### src/rtl/fft_pkg.sv
// fft_pkg: constants and state encoding shared by the pair_buffer slice.
//   state_e   : FILL / PAIR phase of the half-frame pairing FSM
//   DEF_WIDTH : default sample part width
//   DEF_LOG2N : default log2 of the frame length
package fft_pkg;

    typedef enum logic {
        FILL = 1'b0,
        PAIR = 1'b1
    } state_e;

    localparam int DEF_WIDTH = 16;
    localparam int DEF_LOG2N = 4;

endpackage

### src/rtl/pair_buf_mem.sv
// pair_buf_mem: simple dual-port storage, one synchronous write port and one
// synchronous read port with one-cycle read latency. Storage is not reset so
// it maps onto block RAM.
//   clk     : clock
//   we_i    : write enable
//   waddr_i : write address
//   wdata_i : write data
//   re_i    : read enable; rdata_o updates on the next edge only when set
//   raddr_i : read address
//   rdata_o : registered read data
module pair_buf_mem #(
    parameter int DW = 32,
    parameter int AW = 3
) (
    input  logic          clk,
    input  logic          we_i,
    input  logic [AW-1:0] waddr_i,
    input  logic [DW-1:0] wdata_i,
    input  logic          re_i,
    input  logic [AW-1:0] raddr_i,
    output logic [DW-1:0] rdata_o
);

    logic [DW-1:0] mem_q [1<<AW];
    logic [DW-1:0] rdata_q;

    always_ff @(posedge clk) begin
        if (we_i) mem_q[waddr_i] <= wdata_i;
        if (re_i) rdata_q <= mem_q[raddr_i];
    end

    assign rdata_o = rdata_q;

endmodule

### src/rtl/pair_buffer.sv
// pair_buffer: pairs sample k with sample k+H of each N-sample frame for a
// radix-2 butterfly. The first half of a frame is stored; each second-half
// sample reads its partner back and both leave one cycle later.
//   clk, rst_n          : clock, async active-low reset
//   in_valid, in_sof    : sample strobe, start-of-frame (qualified by in_valid)
//   in_re, in_im        : input sample
//   out_valid           : one-cycle pulse per operand pair
//   a_re, a_im          : x[k]
//   b_re, b_im          : x[k+H]
//   tw_idx              : pair index k
//   frame_done          : with PAIR_BUF_FRAME_DONE_EN only; pulses with the
//                         last pair (tw_idx = H-1) of a frame
//
// state | meaning
// FILL  | storing first-half samples at address cnt
// PAIR  | reading partner at cnt, emitting pair next cycle
module pair_buffer
    import fft_pkg::*;
#(
    parameter int WIDTH = DEF_WIDTH,
    parameter int LOG2N = DEF_LOG2N
) (
    input  logic             clk,
    input  logic             rst_n,
    input  logic             in_valid,
    input  logic             in_sof,
    input  logic [WIDTH-1:0] in_re,
    input  logic [WIDTH-1:0] in_im,
    output logic             out_valid,
    output logic [WIDTH-1:0] a_re,
    output logic [WIDTH-1:0] a_im,
    output logic [WIDTH-1:0] b_re,
    output logic [WIDTH-1:0] b_im,
    output logic [LOG2N-2:0] tw_idx
`ifdef PAIR_BUF_FRAME_DONE_EN
    ,
    output logic             frame_done
`endif
);

    localparam int AW = LOG2N - 1;
    localparam logic [AW-1:0] CNT_LAST = {AW{1'b1}};

    state_e          state_q, state_d;
    logic [AW-1:0]   cnt_q, cnt_d;
    logic            wr_en, rd_en;
    logic [AW-1:0]   wr_addr;
    logic [2*WIDTH-1:0] rdata;

    logic            pend_q;
    logic [2*WIDTH-1:0] a_hold_q;
    logic [2*WIDTH-1:0] b_q;
    logic [AW-1:0]   tw_q;

    // state register
    always_ff @(posedge clk or negedge rst_n) begin
        if (!rst_n) begin
            state_q <= FILL;
            cnt_q   <= '0;
        end else begin
            state_q <= state_d;
            cnt_q   <= cnt_d;
        end
    end

    // next state; an accepted sof restarts the frame at index 0, so the
    // following sample lands at address 1
    always_comb begin
        state_d = state_q;
        cnt_d   = cnt_q;
        if (in_valid) begin
            if (in_sof) begin
                state_d = FILL;
                cnt_d   = AW'(1);
            end else begin
                cnt_d = cnt_q + AW'(1);
                if (cnt_q == CNT_LAST) begin
                    state_d = (state_q == FILL) ? PAIR : FILL;
                end
            end
        end
    end

    // outputs: memory port controls
    always_comb begin
        wr_en   = 1'b0;
        rd_en   = 1'b0;
        wr_addr = cnt_q;
        if (in_valid) begin
            if (in_sof) begin
                wr_en   = 1'b1;
                wr_addr = '0;
            end else if (state_q == FILL) begin
                wr_en = 1'b1;
            end else begin
                rd_en = 1'b1;
            end
        end
    end

    pair_buf_mem #(
        .DW (2*WIDTH),
        .AW (AW)
    ) u_mem (
        .clk     (clk),
        .we_i    (wr_en),
        .waddr_i (wr_addr),
        .wdata_i ({in_re, in_im}),
        .re_i    (rd_en),
        .raddr_i (cnt_q),
        .rdata_o (rdata)
    );

    // b and tw_idx are captured alongside the read so they line up with the
    // memory data; a_hold_q keeps a stable while no pair is in flight
    always_ff @(posedge clk or negedge rst_n) begin
        if (!rst_n) begin
            pend_q   <= 1'b0;
            a_hold_q <= '0;
            b_q      <= '0;
            tw_q     <= '0;
        end else begin
            pend_q <= rd_en;
            if (pend_q) a_hold_q <= rdata;
            if (rd_en) begin
                b_q  <= {in_re, in_im};
                tw_q <= cnt_q;
            end
        end
    end

    assign out_valid    = pend_q;
    assign {a_re, a_im} = pend_q ? rdata : a_hold_q;
    assign {b_re, b_im} = b_q;
    assign tw_idx       = tw_q;

`ifdef PAIR_BUF_FRAME_DONE_EN
    logic fd_q;

    always_ff @(posedge clk or negedge rst_n) begin
        if (!rst_n) fd_q <= 1'b0;
        else        fd_q <= rd_en && (cnt_q == CNT_LAST);
    end

    assign frame_done = fd_q;
`endif

endmodule

### config.mk
export PLATFORM = asap7
export DESIGN_NAME = pair_buffer
export DESIGN_NICKNAME = d
export VERILOG_FILES = /design/src/rtl/fft_pkg.sv /design/src/rtl/pair_buf_mem.sv /design/src/rtl/pair_buffer.sv
export SDC_FILE = /design/constraint.sdc
export NUM_CORES = 1
export LEC_CHECK = 0
export BUFFER_PORTS_ARGS = -buffer_cell BUFx2_ASAP7_75t_R
export CORE_MARGIN = 0.5
export CORE_UTILIZATION = 45
export CORNER = TC
export CTS_CLUSTER_DIAMETER = 25
export DETAILED_ROUTE_END_ITERATION = 7
export REMOVE_ABC_BUFFERS = 1
export SLEW_MARGIN = 30
export SYNTH_ARGS = -nofsm -noshare
export SYNTH_HDL_FRONTEND = slang
export SYNTH_SLANG_ARGS = --single-unit
### constraint.sdc
# times in ps, capacitances in fF
create_clock -name clk -period 340 [get_ports clk]
set_clock_uncertainty 5 [all_clocks]
set_input_delay 68 -clock clk [delete_from_list [all_inputs] [get_ports clk]]
set_output_delay 68 -clock clk [all_outputs]
set_load 2 [all_outputs]
==> impl_metrics.json, run 1 <==
{
  "run_status": "complete, but fails checks",
  "violations": "negative setup slack",
  "ys_ff_latch": 360,
  "yosys_warnings": 1,
  "hold_start": "in_im[12]",
  "cts_buffer_depth": 3,
  "vias": 15331,
  "r2r_slack_ps": -14,
  "syn_area_um2": 239.2,
  "period_minus_slack_ps": 354.1,
  "num_antenna_cells": 0,
  "comb_power_share_pct": 35.5,
  "fp.dieArea_um2": 578.7,
  "setup_ws_ps": -14.11,
  "leakagePower_nw": 201.8,
  "grt_use_m4_pct": 1.365,
  "rr_worst_depth": 4,
  "finalMaxSlewViolations": 0,
  "synth_seq_area_share_pct": 46.51,
  "syn2layout_area_growth_pct": 6.600,
  "synth_ff_type": "DFFHQNx1",
  "gp_congestion": 0.5362,
  "rr_endpoint": "u_mem.rdata_o[27]",
  "finalSetupViolCount": 37,
  "htree_num_levels": 1,
  "clock_latency_ps": 94,
  "layout.nets": 1886,
  "grt_max_degree": 90,
  "ys_async_sr_fraction_pct": 20.00,
  "worst_hold_slack_ps": 3.955,
  "first_pass_iters": 4,
  "die_width_um": 24.06,
  "avgRoutedWirePerCell_um": 2.373,
  "hold_path_depth": 2,
  "max_freq_mhz": 2824,
  "yosysTopAreaCellShare_pct": 35.10,
  "grt-busiest-layer": "M2",
  "drc": 0,
  "hpwl_um": 2834,
  "antenna_left": 0,
  "num_rows": 85,
  "placedInstanceArea_um2": 242.2,
  "core_um2": 527.9,
  "viasPerCell": 7.537,
  "drv_cap": 0,
  "hold_path_end": "u_mem.mem_q[6][12]",
  "yosys.area.top_type": "DFFHQNx1",
  "worst_pin_slew_ps": 263.7,
  "die_y_um": 24.06,
  "cts_buffers": 21,
  "overflow": 0,
  "layout-drive-gt1-share_pct": 26.13,
  "crit_fanout": 89,
  "cts.sinks": 360,
  "fin_setup_tns_ps": -285.7,
  "startpoint_type": "flop",
  "fin_area_um2": 255.0,
  "clkPwrFrac_pct": 18.2,
  "portBuffers": 103,
  "fill_cells": 2692,
  "first_global_vias": 13637,
  "p_switching_mw": 1.812,
  "r2r_start": "cnt_q[1]",
  "grt_pass1_wl_um": 7439,
  "layout.area.seq_um2": 111.3,
  "setup.worst_path.class": "reg -> reg",
  "cts_tree": "done",
  "fin_crit_sh_pct": 104.2,
  "swShare_pct": 31.40,
  "seqPwrFrac_pct": 46.2,
  "ioPinCount": 104,
  "min_path_type": "in -> reg",
  "syn_inst": 1764,
  "cp.required_ps": 419,
  "crit_start": "cnt_q[1]",
  "drt-total-wl_um": 4827,
  "avgSynthCellArea_um2": 0.1356,
  "p_total_mw": 5.771,
  "clk_pin_slew_ps": 21,
  "grt_util_m3_pct": 19.92,
  "root_buffer": "BUFx8",
  "grt_use_m2_pct": 25.58,
  "place_ws_ps": 19.31,
  "worstPathArrival_ps": 433,
  "intPower_mw": 3.959,
  "yosysUniqueCellTypes": 28,
  "end_kind": "flop",
  "grt_use_total_pct": 9.910,
  "drt-initial-drc-count": 371,
  "rsz0062_at_grt": "true",
  "multi_input_area_um2": 100.9,
  "max_slew_margin_pct": 17.59,
  "power_density_nw_per_um2": 22630,
  "max-vdd-ir-drop_uv": 6506,
  "initial_core_util_pct": 45.32,
  "hold_violations": 0,
  "synthTopCellsByArea": "DFFHQNx1, DFFASRHQNx1, AO21x1"
}
-- layout make-up --
class                      instances  area share, %
sequential                       360          43.63
multi-input combinational       1026          39.56
timing repair buffer             166          6.163
clock buffer                      31          3.642
inverter                         203          3.522
tap                              170          1.944
tie                               72          1.235
clock inverter                     6         0.3087
-- synthesized netlist by cell type, drive strengths merged (34+ instances only) --
library cell,count
NOR2,129
AO21,291
DFFHQN,288
OR3,34
OA21,37
NAND2,163
AND2,39
OA211,161
DFFASRHQN,72
AOI21,129
INV,203
BUF,174
-- metal layers --
| metal | routed length [um] | vias to the layer above |
|---|---|---|
| M1 | - | 5922 |
| M2 | 2101 | 8695 |
| M3 | 2315 | 628 |
| M4 | 335 | 86 |
| M5 | 74 | 0 |
| M6 | 0 | 0 |
| M7 | 0 | - |
-- critical path, stage by stage (launching register included) --
cell and delay [ps]:
DFFASRHQNx1 69, BUFx6f 41, OA211x2 79, OR4x1 39, OA211x2 39
-- worst max path at each step --
stage                    endpoint  slack [ps]  cells after the start
2_1_floorplan   u_mem.mem_q[1][0]       -1144                      3
5_1_grt                  a_re[15]         -25                      5
3_5_place_dp   u_mem.mem_q[6][18]          19                      5
6_report        u_mem.rdata_o[27]         -14                      4
3_3_place_gp    u_mem.mem_q[6][2]          23                      5
4_1_cts                  a_im[15]         -10                      5
-- power groups by stage --
stage | sequential [mW] | combinational (mW) | clock [mW]
after CTS | 2.67 | 2.02 | 1.06
final | 2.67 | 2.05 | 1.05
after global placement | 2.70 | 1.98 | 0
after floorplan | 2.74 | 1.49 | 0
after detailed placement | 2.71 | 1.99 | 0
after global routing | 2.70 | 2.16 | 1.10
-- kinds of logic after synthesis --
group | count (synthesis) | synth area share [%]
AO/OA/AOI/OAI | 619 | 26.58
buffers and inverters | 377 | 11.65
flip-flops | 360 | 46.51
AND/OR/NAND/NOR | 407 | 15.25
other | 1 | 0.01828
-- per-stage QoR --
stage	utilization, %	instances
CTS	48.08	2031
detailed placement	45.88	1987
global placement	45.88	1987
finish	48.31	2034
global route	48.31	2034
floorplan	-	1661
-- cells in the final DEF (no fill, tap or decap), types with 2 or more instances in the layout --
master and count:
OR3x1 34, BUFx4f 3, OA211x2 161, AND4x1 5
AOI21x1 129, BUFx6f 36, BUFx12f 2, BUFx2 92
INVx3 4, DFFHQNx1 288, BUFx3 34, BUFx24 5
BUFx16f 18, NAND2x1 149, NOR2x1 129, INVx5 2
OA21x2 37, DFFASRHQNx1 72, AND2x2 38, TIEHIx1 72
NAND2x2 14, AO21x1 263, BUFx8 3, INVx1 200
AND5x1 2, AO21x2 28, BUFx10 3, OR4x1 33
-- timing repair --
action,CTS,global route
endpoints found under the setup margin,32,34
pin swaps,0,14
gates resized for setup,28,23
hold buffers,2,1
cloned,4,0
setup buffers,1,2
endpoints found under the hold margin,31,2
-- sequential cells by signal, indices dropped and copies added, names as in the netlist --
register	flops
a_hold_q	32
b_q	32
cnt_q	3
out_valid	1
state_q	1
tw_idx	3
u_mem.mem_q	256
u_mem.rdata_o	32
Power figures use the tool's default switching activity.
==> inputs of run 2 (changes only) <==
Settings changed: CORE_UTILIZATION 45 to 41.
==> run 2 against run 1 <==
Effect of this change:
- the run still ends with negative setup slack unresolved
- final cell count rose by 0.34%
- setup slack got worse by 2.7 ps
- fmax fell by 0.76%
- first-iteration DRC count fell by 21%
- non-clock buffer count did not move
- critical path depth rose by 1
- via count fell by 0.62%
- sequential cell count did not move
- critical path type is now reg -> out
- critical endpoint is now a_im[11]
- highest routed layer unchanged
==> impl_metrics.json, run 2 (same netlist as run 1, synthesis figures left out) <==
{
  "drv_cap": 0,
  "period_minus_slack_ps": 356.8,
  "cts_buffer_depth": 3,
  "cp_slowest_cell": "DFFASRHQNx1",
  "multi_input_area_um2": 100.8,
  "clk_pin_slew_ps": 20,
  "path_cells": "BUFx6f, BUFx16f, NAND2x2, OA21x2, BUFx6f",
  "die_width_um": 25.16,
  "fin_crit_sh_pct": 104.9,
  "layout_commonest_cell": "DFFHQNx1",
  "initial_core_util_pct": 41.34,
  "cts_tree": "done",
  "layout.area.seq_um2": 111.3,
  "cp.required_ps": 267,
  "fp.dieArea_um2": 632.8,
  "hold_path_depth": 2,
  "p_total_mw": 5.612,
  "r2r_slack_ps": 11,
  "slowest_delay_ps": 60,
  "num_antenna_cells": 0,
  "root_buffer": "BUFx8",
  "finalSetupViolCount": 32,
  "place_ws_ps": 26.02,
  "first_global_vias": 13796,
  "overflow": 0,
  "layout.nets": 1886,
  "hpwl_um": 2934,
  "largest_register": "u_mem.mem_q",
  "ioPinCount": 104,
  "grt_pass1_wl_um": 7507,
  "layout-drive-gt1-share_pct": 26.03,
  "r2r_start": "cnt_q[1]",
  "cts_buffers": 21,
  "hold_start": "in_re[3]",
  "fin_area_um2": 254.0,
  "max_freq_mhz": 2803,
  "crit_fanout": 8,
  "violations": "negative setup slack",
  "wl_m2_um": 2086,
  "layout_common_cells": "DFFHQNx1, AO21x1, INVx1, OA211x2, NAND2x1",
  "drt-total-wl_um": 4875,
  "clock_latency_ps": 90,
  "rr_worst_depth": 5,
  "startpoint_type": "flop",
  "gp_congestion": 0.5363,
  "instances_no_fill": 2041,
  "hold_violations": 0,
  "portBuffers": 103,
  "hold_path_end": "u_mem.mem_q[0][19]",
  "end_kind": "output port",
  "drt-initial-drc-count": 293,
  "worstPathArrival_ps": 284,
  "cts.sinks": 360,
  "antenna_left": 0,
  "dp.cells": 1997,
  "setup.worst_path.class": "reg -> out",
  "drc": 0,
  "die_y_um": 25.16,
  "min_path_type": "in -> reg",
  "run_status": "complete, but fails checks",
  "power_density_nw_per_um2": 22100,
  "leakagePower_nw": 201.3,
  "worst_pin_slew_ps": 164.6,
  "vias": 15236,
  "crit_top_cell": "BUFx6f",
  "placedInstanceArea_um2": 243.3,
  "rsz0062_at_grt": "true",
  "fill_cells": 2826,
  "critPathTopFamily": "buffers and inverters",
  "rr_endpoint": "u_mem.rdata_o[27]",
  "first_pass_iters": 4,
  "avgRoutedWirePerCell_um": 2.389,
  "core_um2": 578.7,
  "critical_path_buf_inv_count": 3,
  "grt_max_degree": 102,
  "dr_wl_m4_um": 281,
  "largest_reg_flops": 256,
  "viasPerCell": 7.465,
  "syn2layout_area_growth_pct": 6.167,
  "finalMaxSlewViolations": 0,
  "htree_num_levels": 1,
  "max-vdd-ir-drop_uv": 6386,
  "grt_use_total_pct": 9.143,
  "setup_ws_ps": -16.82,
  "max_slew_margin_pct": 48.56,
  "m3WireLength_um": 2436,
  "num_rows": 89
}
## run 2: cell types whose count changed in the layout (fill, tap and decap cells not counted), moves of 2 or more
cell | previous run | this run
BUFx10 | 3 | 5
BUFx2 | 92 | 97
BUFx24 | 5 | 1
BUFx3 | 34 | 30
BUFx4f | 3 | 1
BUFx8 | 3 | 5
## run 2: cell type report
class                      count  share of cell area, %
tap                          178                  2.044
inverter                     203                  3.536
tie                           72                  1.240
sequential                   360                  43.81
multi-input combinational   1026                  39.69
clock buffer                  30                  2.899
clock inverter                 6                 0.2239
timing repair buffer         166                  6.555
## run 2: timing repair
item                                    in CTS  in global routing
endpoints found under the setup margin      32                 32
gates cloned                                 4                  0
hold buffers                                 3                  0
pin swaps                                    9                  5
endpoints found under the hold margin       24                  0
setup buffers                                1                  0
resized for setup                           34                 12
## run 2: where the power goes
| group | internal [mW] | switching [mW] | total, mW |
|---|---|---|---|
| clock | 0.457 | 0.441 | 0.898 |
| combinational | 1.09 | 0.954 | 2.05 |
| sequential | 2.28 | 0.393 | 2.67 |
| total | 3.82 | 1.79 | 5.61 |
## run 2: how the worst max path moves through the flow
stage	start	to	slack (ps)	cells past startpoint
final	out_valid	a_im[11]	-17	5
after CTS	out_valid	a_re[2]	-14	5
after floorplan	cnt_q[1]	u_mem.mem_q[1][0]	-1144	3
after global placement	cnt_q[0]	u_mem.mem_q[5][31]	29	5
after global routing	out_valid	a_re[2]	-24	5
after detailed placement	in_sof	u_mem.mem_q[1][22]	26	6
## run 2: through the flow
stage,util (%),TNS (ps),hold slack (ps)
6_report,43.89,-282.9,5.025
5_1_grt,43.89,-620.7,1.162
4_1_cts,43.79,-305.9,1.800
3_5_place_dp,42.04,0,60.62
3_3_place_gp,42.04,0,59.86
2_1_floorplan,-,-296475,41.84
## run 2: layer usage
layer  global-route usage (%)  share of wire [%]
M7                          0                  0
M4                      1.267                5.8
M5                      1.191                1.5
M3                      19.30                 50
M6                          0                  0
M2                      22.50                 43
==> inputs of run 3 (changes only) <==
Settings changed: CORE_UTILIZATION 41 to 39.
==> run 3 against run 2 <==
Effect of this change:
- the flow still finishes with violations (negative setup slack)
- cell area is 1.7% higher
- worst hold slack got worse by 0.78 ps
- first-iteration DRC count increased by 37%
- combinational power up 2%
- fmax down 3.3%
- count of clock-buffer cells in the layout did not move
- clock power is 11% higher
- die area up 4.9%
- global-route usage shrank 0.31 points
- setup slack lost 12 ps
- wire length rose by 1.6%
- final cell count is 1.2% higher
- critical endpoint is now a_im[5]
- largest cell class unchanged
- largest power group unchanged
==> impl_metrics.json, run 3 (same netlist as run 1, synthesis figures left out) <==
{
  "clk_pin_slew_ps": 19,
  "max_slew_margin_pct": 44.56,
  "htree_num_levels": 1,
  "ioPinCount": 104,
  "antenna_left": 0,
  "violations": "negative setup slack",
  "leakagePower_nw": 208.2,
  "layout.nets": 1903,
  "vias": 15279,
  "hold_violations": 0,
  "crit_top_cell": "BUFx6f",
  "largest_reg_flops": 256,
  "final_core_util_pct": 42.62,
  "fin_setup_tns_ps": -735.6,
  "min_path_type": "in -> reg",
  "fin_area_um2": 258.4,
  "finalSetupViolCount": 32,
  "overflow": 0,
  "period_minus_slack_ps": 369.1,
  "drt-total-wl_um": 4953,
  "first_global_vias": 13701,
  "worst_pin_slew_ps": 177.4,
  "fin_crit_sh_pct": 108.6,
  "num_antenna_cells": 0,
  "die_width_um": 25.77,
  "die_y_um": 25.77,
  "startpoint_type": "flop",
  "setup_ws_ps": -29.08,
  "drv_cap": 0,
  "layout_common_cells": "DFFHQNx1, AO21x1, INVx1, OA211x2, NAND2x1",
  "worstPathArrival_ps": 296,
  "cts_tree": "done",
  "largest_register": "u_mem.mem_q",
  "num_rows": 91,
  "grt_max_degree": 108,
  "drt-initial-drc-count": 401,
  "rsz0062_at_grt": "true",
  "cts_buffer_depth": 3,
  "initial_core_util_pct": 39.46,
  "end_kind": "output port",
  "worst_hold_slack_ps": 4.249,
  "power_density_nw_per_um2": 22320,
  "fp.dieArea_um2": 663.9,
  "syn2layout_area_growth_pct": 8.020,
  "max_freq_mhz": 2709,
  "first_pass_iters": 4,
  "instances_no_fill": 2065,
  "path_cells": "BUFx6f, BUFx24, NAND2x2, OA21x2, BUFx6f",
  "slowest_delay_ps": 74,
  "portBuffers": 103,
  "viasPerCell": 7.399,
  "p_total_mw": 5.768,
  "hpwl_um": 2896,
  "drc": 0,
  "max-vdd-ir-drop_uv": 7547,
  "grt_use_total_pct": 8.835,
  "layout-drive-gt1-share_pct": 27.46,
  "cts_buffers": 22,
  "placedInstanceArea_um2": 243.0,
  "avgRoutedWirePerCell_um": 2.399,
  "place_ws_ps": 19.74,
  "setup.worst_path.class": "reg -> out",
  "grt_pass1_wl_um": 7584,
  "dp.cells": 1999,
  "finalMaxSlewViolations": 0,
  "critical_path_buf_inv_count": 3,
  "gp_congestion": 0.5358,
  "run_status": "complete, but fails checks",
  "critPathTopFamily": "buffers and inverters",
  "cts.sinks": 360,
  "cp_slowest_cell": "DFFASRHQNx1",
  "crit_fanout": 6,
  "core_um2": 606.3,
  "cp.required_ps": 267,
  "root_buffer": "BUFx8",
  "clock_latency_ps": 97,
  "layout_commonest_cell": "DFFHQNx1"
}
[run 3: power breakdown]
part / leakage, nW / switching [mW] / internal (mW) / total (mW)
logic: 116 / 0.961 / 1.13 / 2.09
clock network: 14.2 / 0.471 / 0.532 / 1.00
registers: 77.7 / 0.404 / 2.27 / 2.68
total: 208 / 1.84 / 3.93 / 5.77
[run 3: final cells by class]
type | count | area (um^2)
Timing Repair Buffer | 182 | 18.65
Clock inverter | 10 | 1.239
Tap cell | 182 | 5.307
Clock buffer | 30 | 8.311
Multi-Input combinational cell | 1026 | 101.5
Sequential cell | 360 | 111.3
Tie cell | 72 | 3.149
Fill cell | 2821 | 347.9
Inverter | 203 | 8.981
[run 3: final timing paths]
check / start / endpoint / slack [ps] / cells after the start
worst max-delay path: out_valid / a_im[5] / -29 / 5
worst min-delay path: in_re[1] / u_mem.mem_q[0][17] / 4 / 2
worst max register to register: cnt_q[1] / u_mem.rdata_o[23] / 19 / 5
worst min register to register: a_hold_q[31] / a_hold_q[31] / 60 / 2
max in group asynchronous: rst_n / b_q[23] / 237 / 4
min in group asynchronous: rst_n / a_hold_q[6] / 14 / 3
[run 3: per-layer routing]
layer / track usage (%) / wire length (um) / vias to the layer above
M7: 0 / 0 / -
M6: 0 / 0 / 0
M5: 1.049 / 80 / 0
M4: 1.791 / 383 / 84
M3: 18.10 / 2409 / 683
M2: 22.03 / 2079 / 8554
M1: - / - / 5958
[run 3: timing repair]
item / 4_1_cts / 5_1_grt
hold buffers: 4 / 4
cloned: 7 / 1
resized for setup: 44 / 23
pin swaps: 11 / 9
setup buffers: 5 / 5
hold endpoints to repair: 30 / 16
setup endpoints to repair: 32 / 37
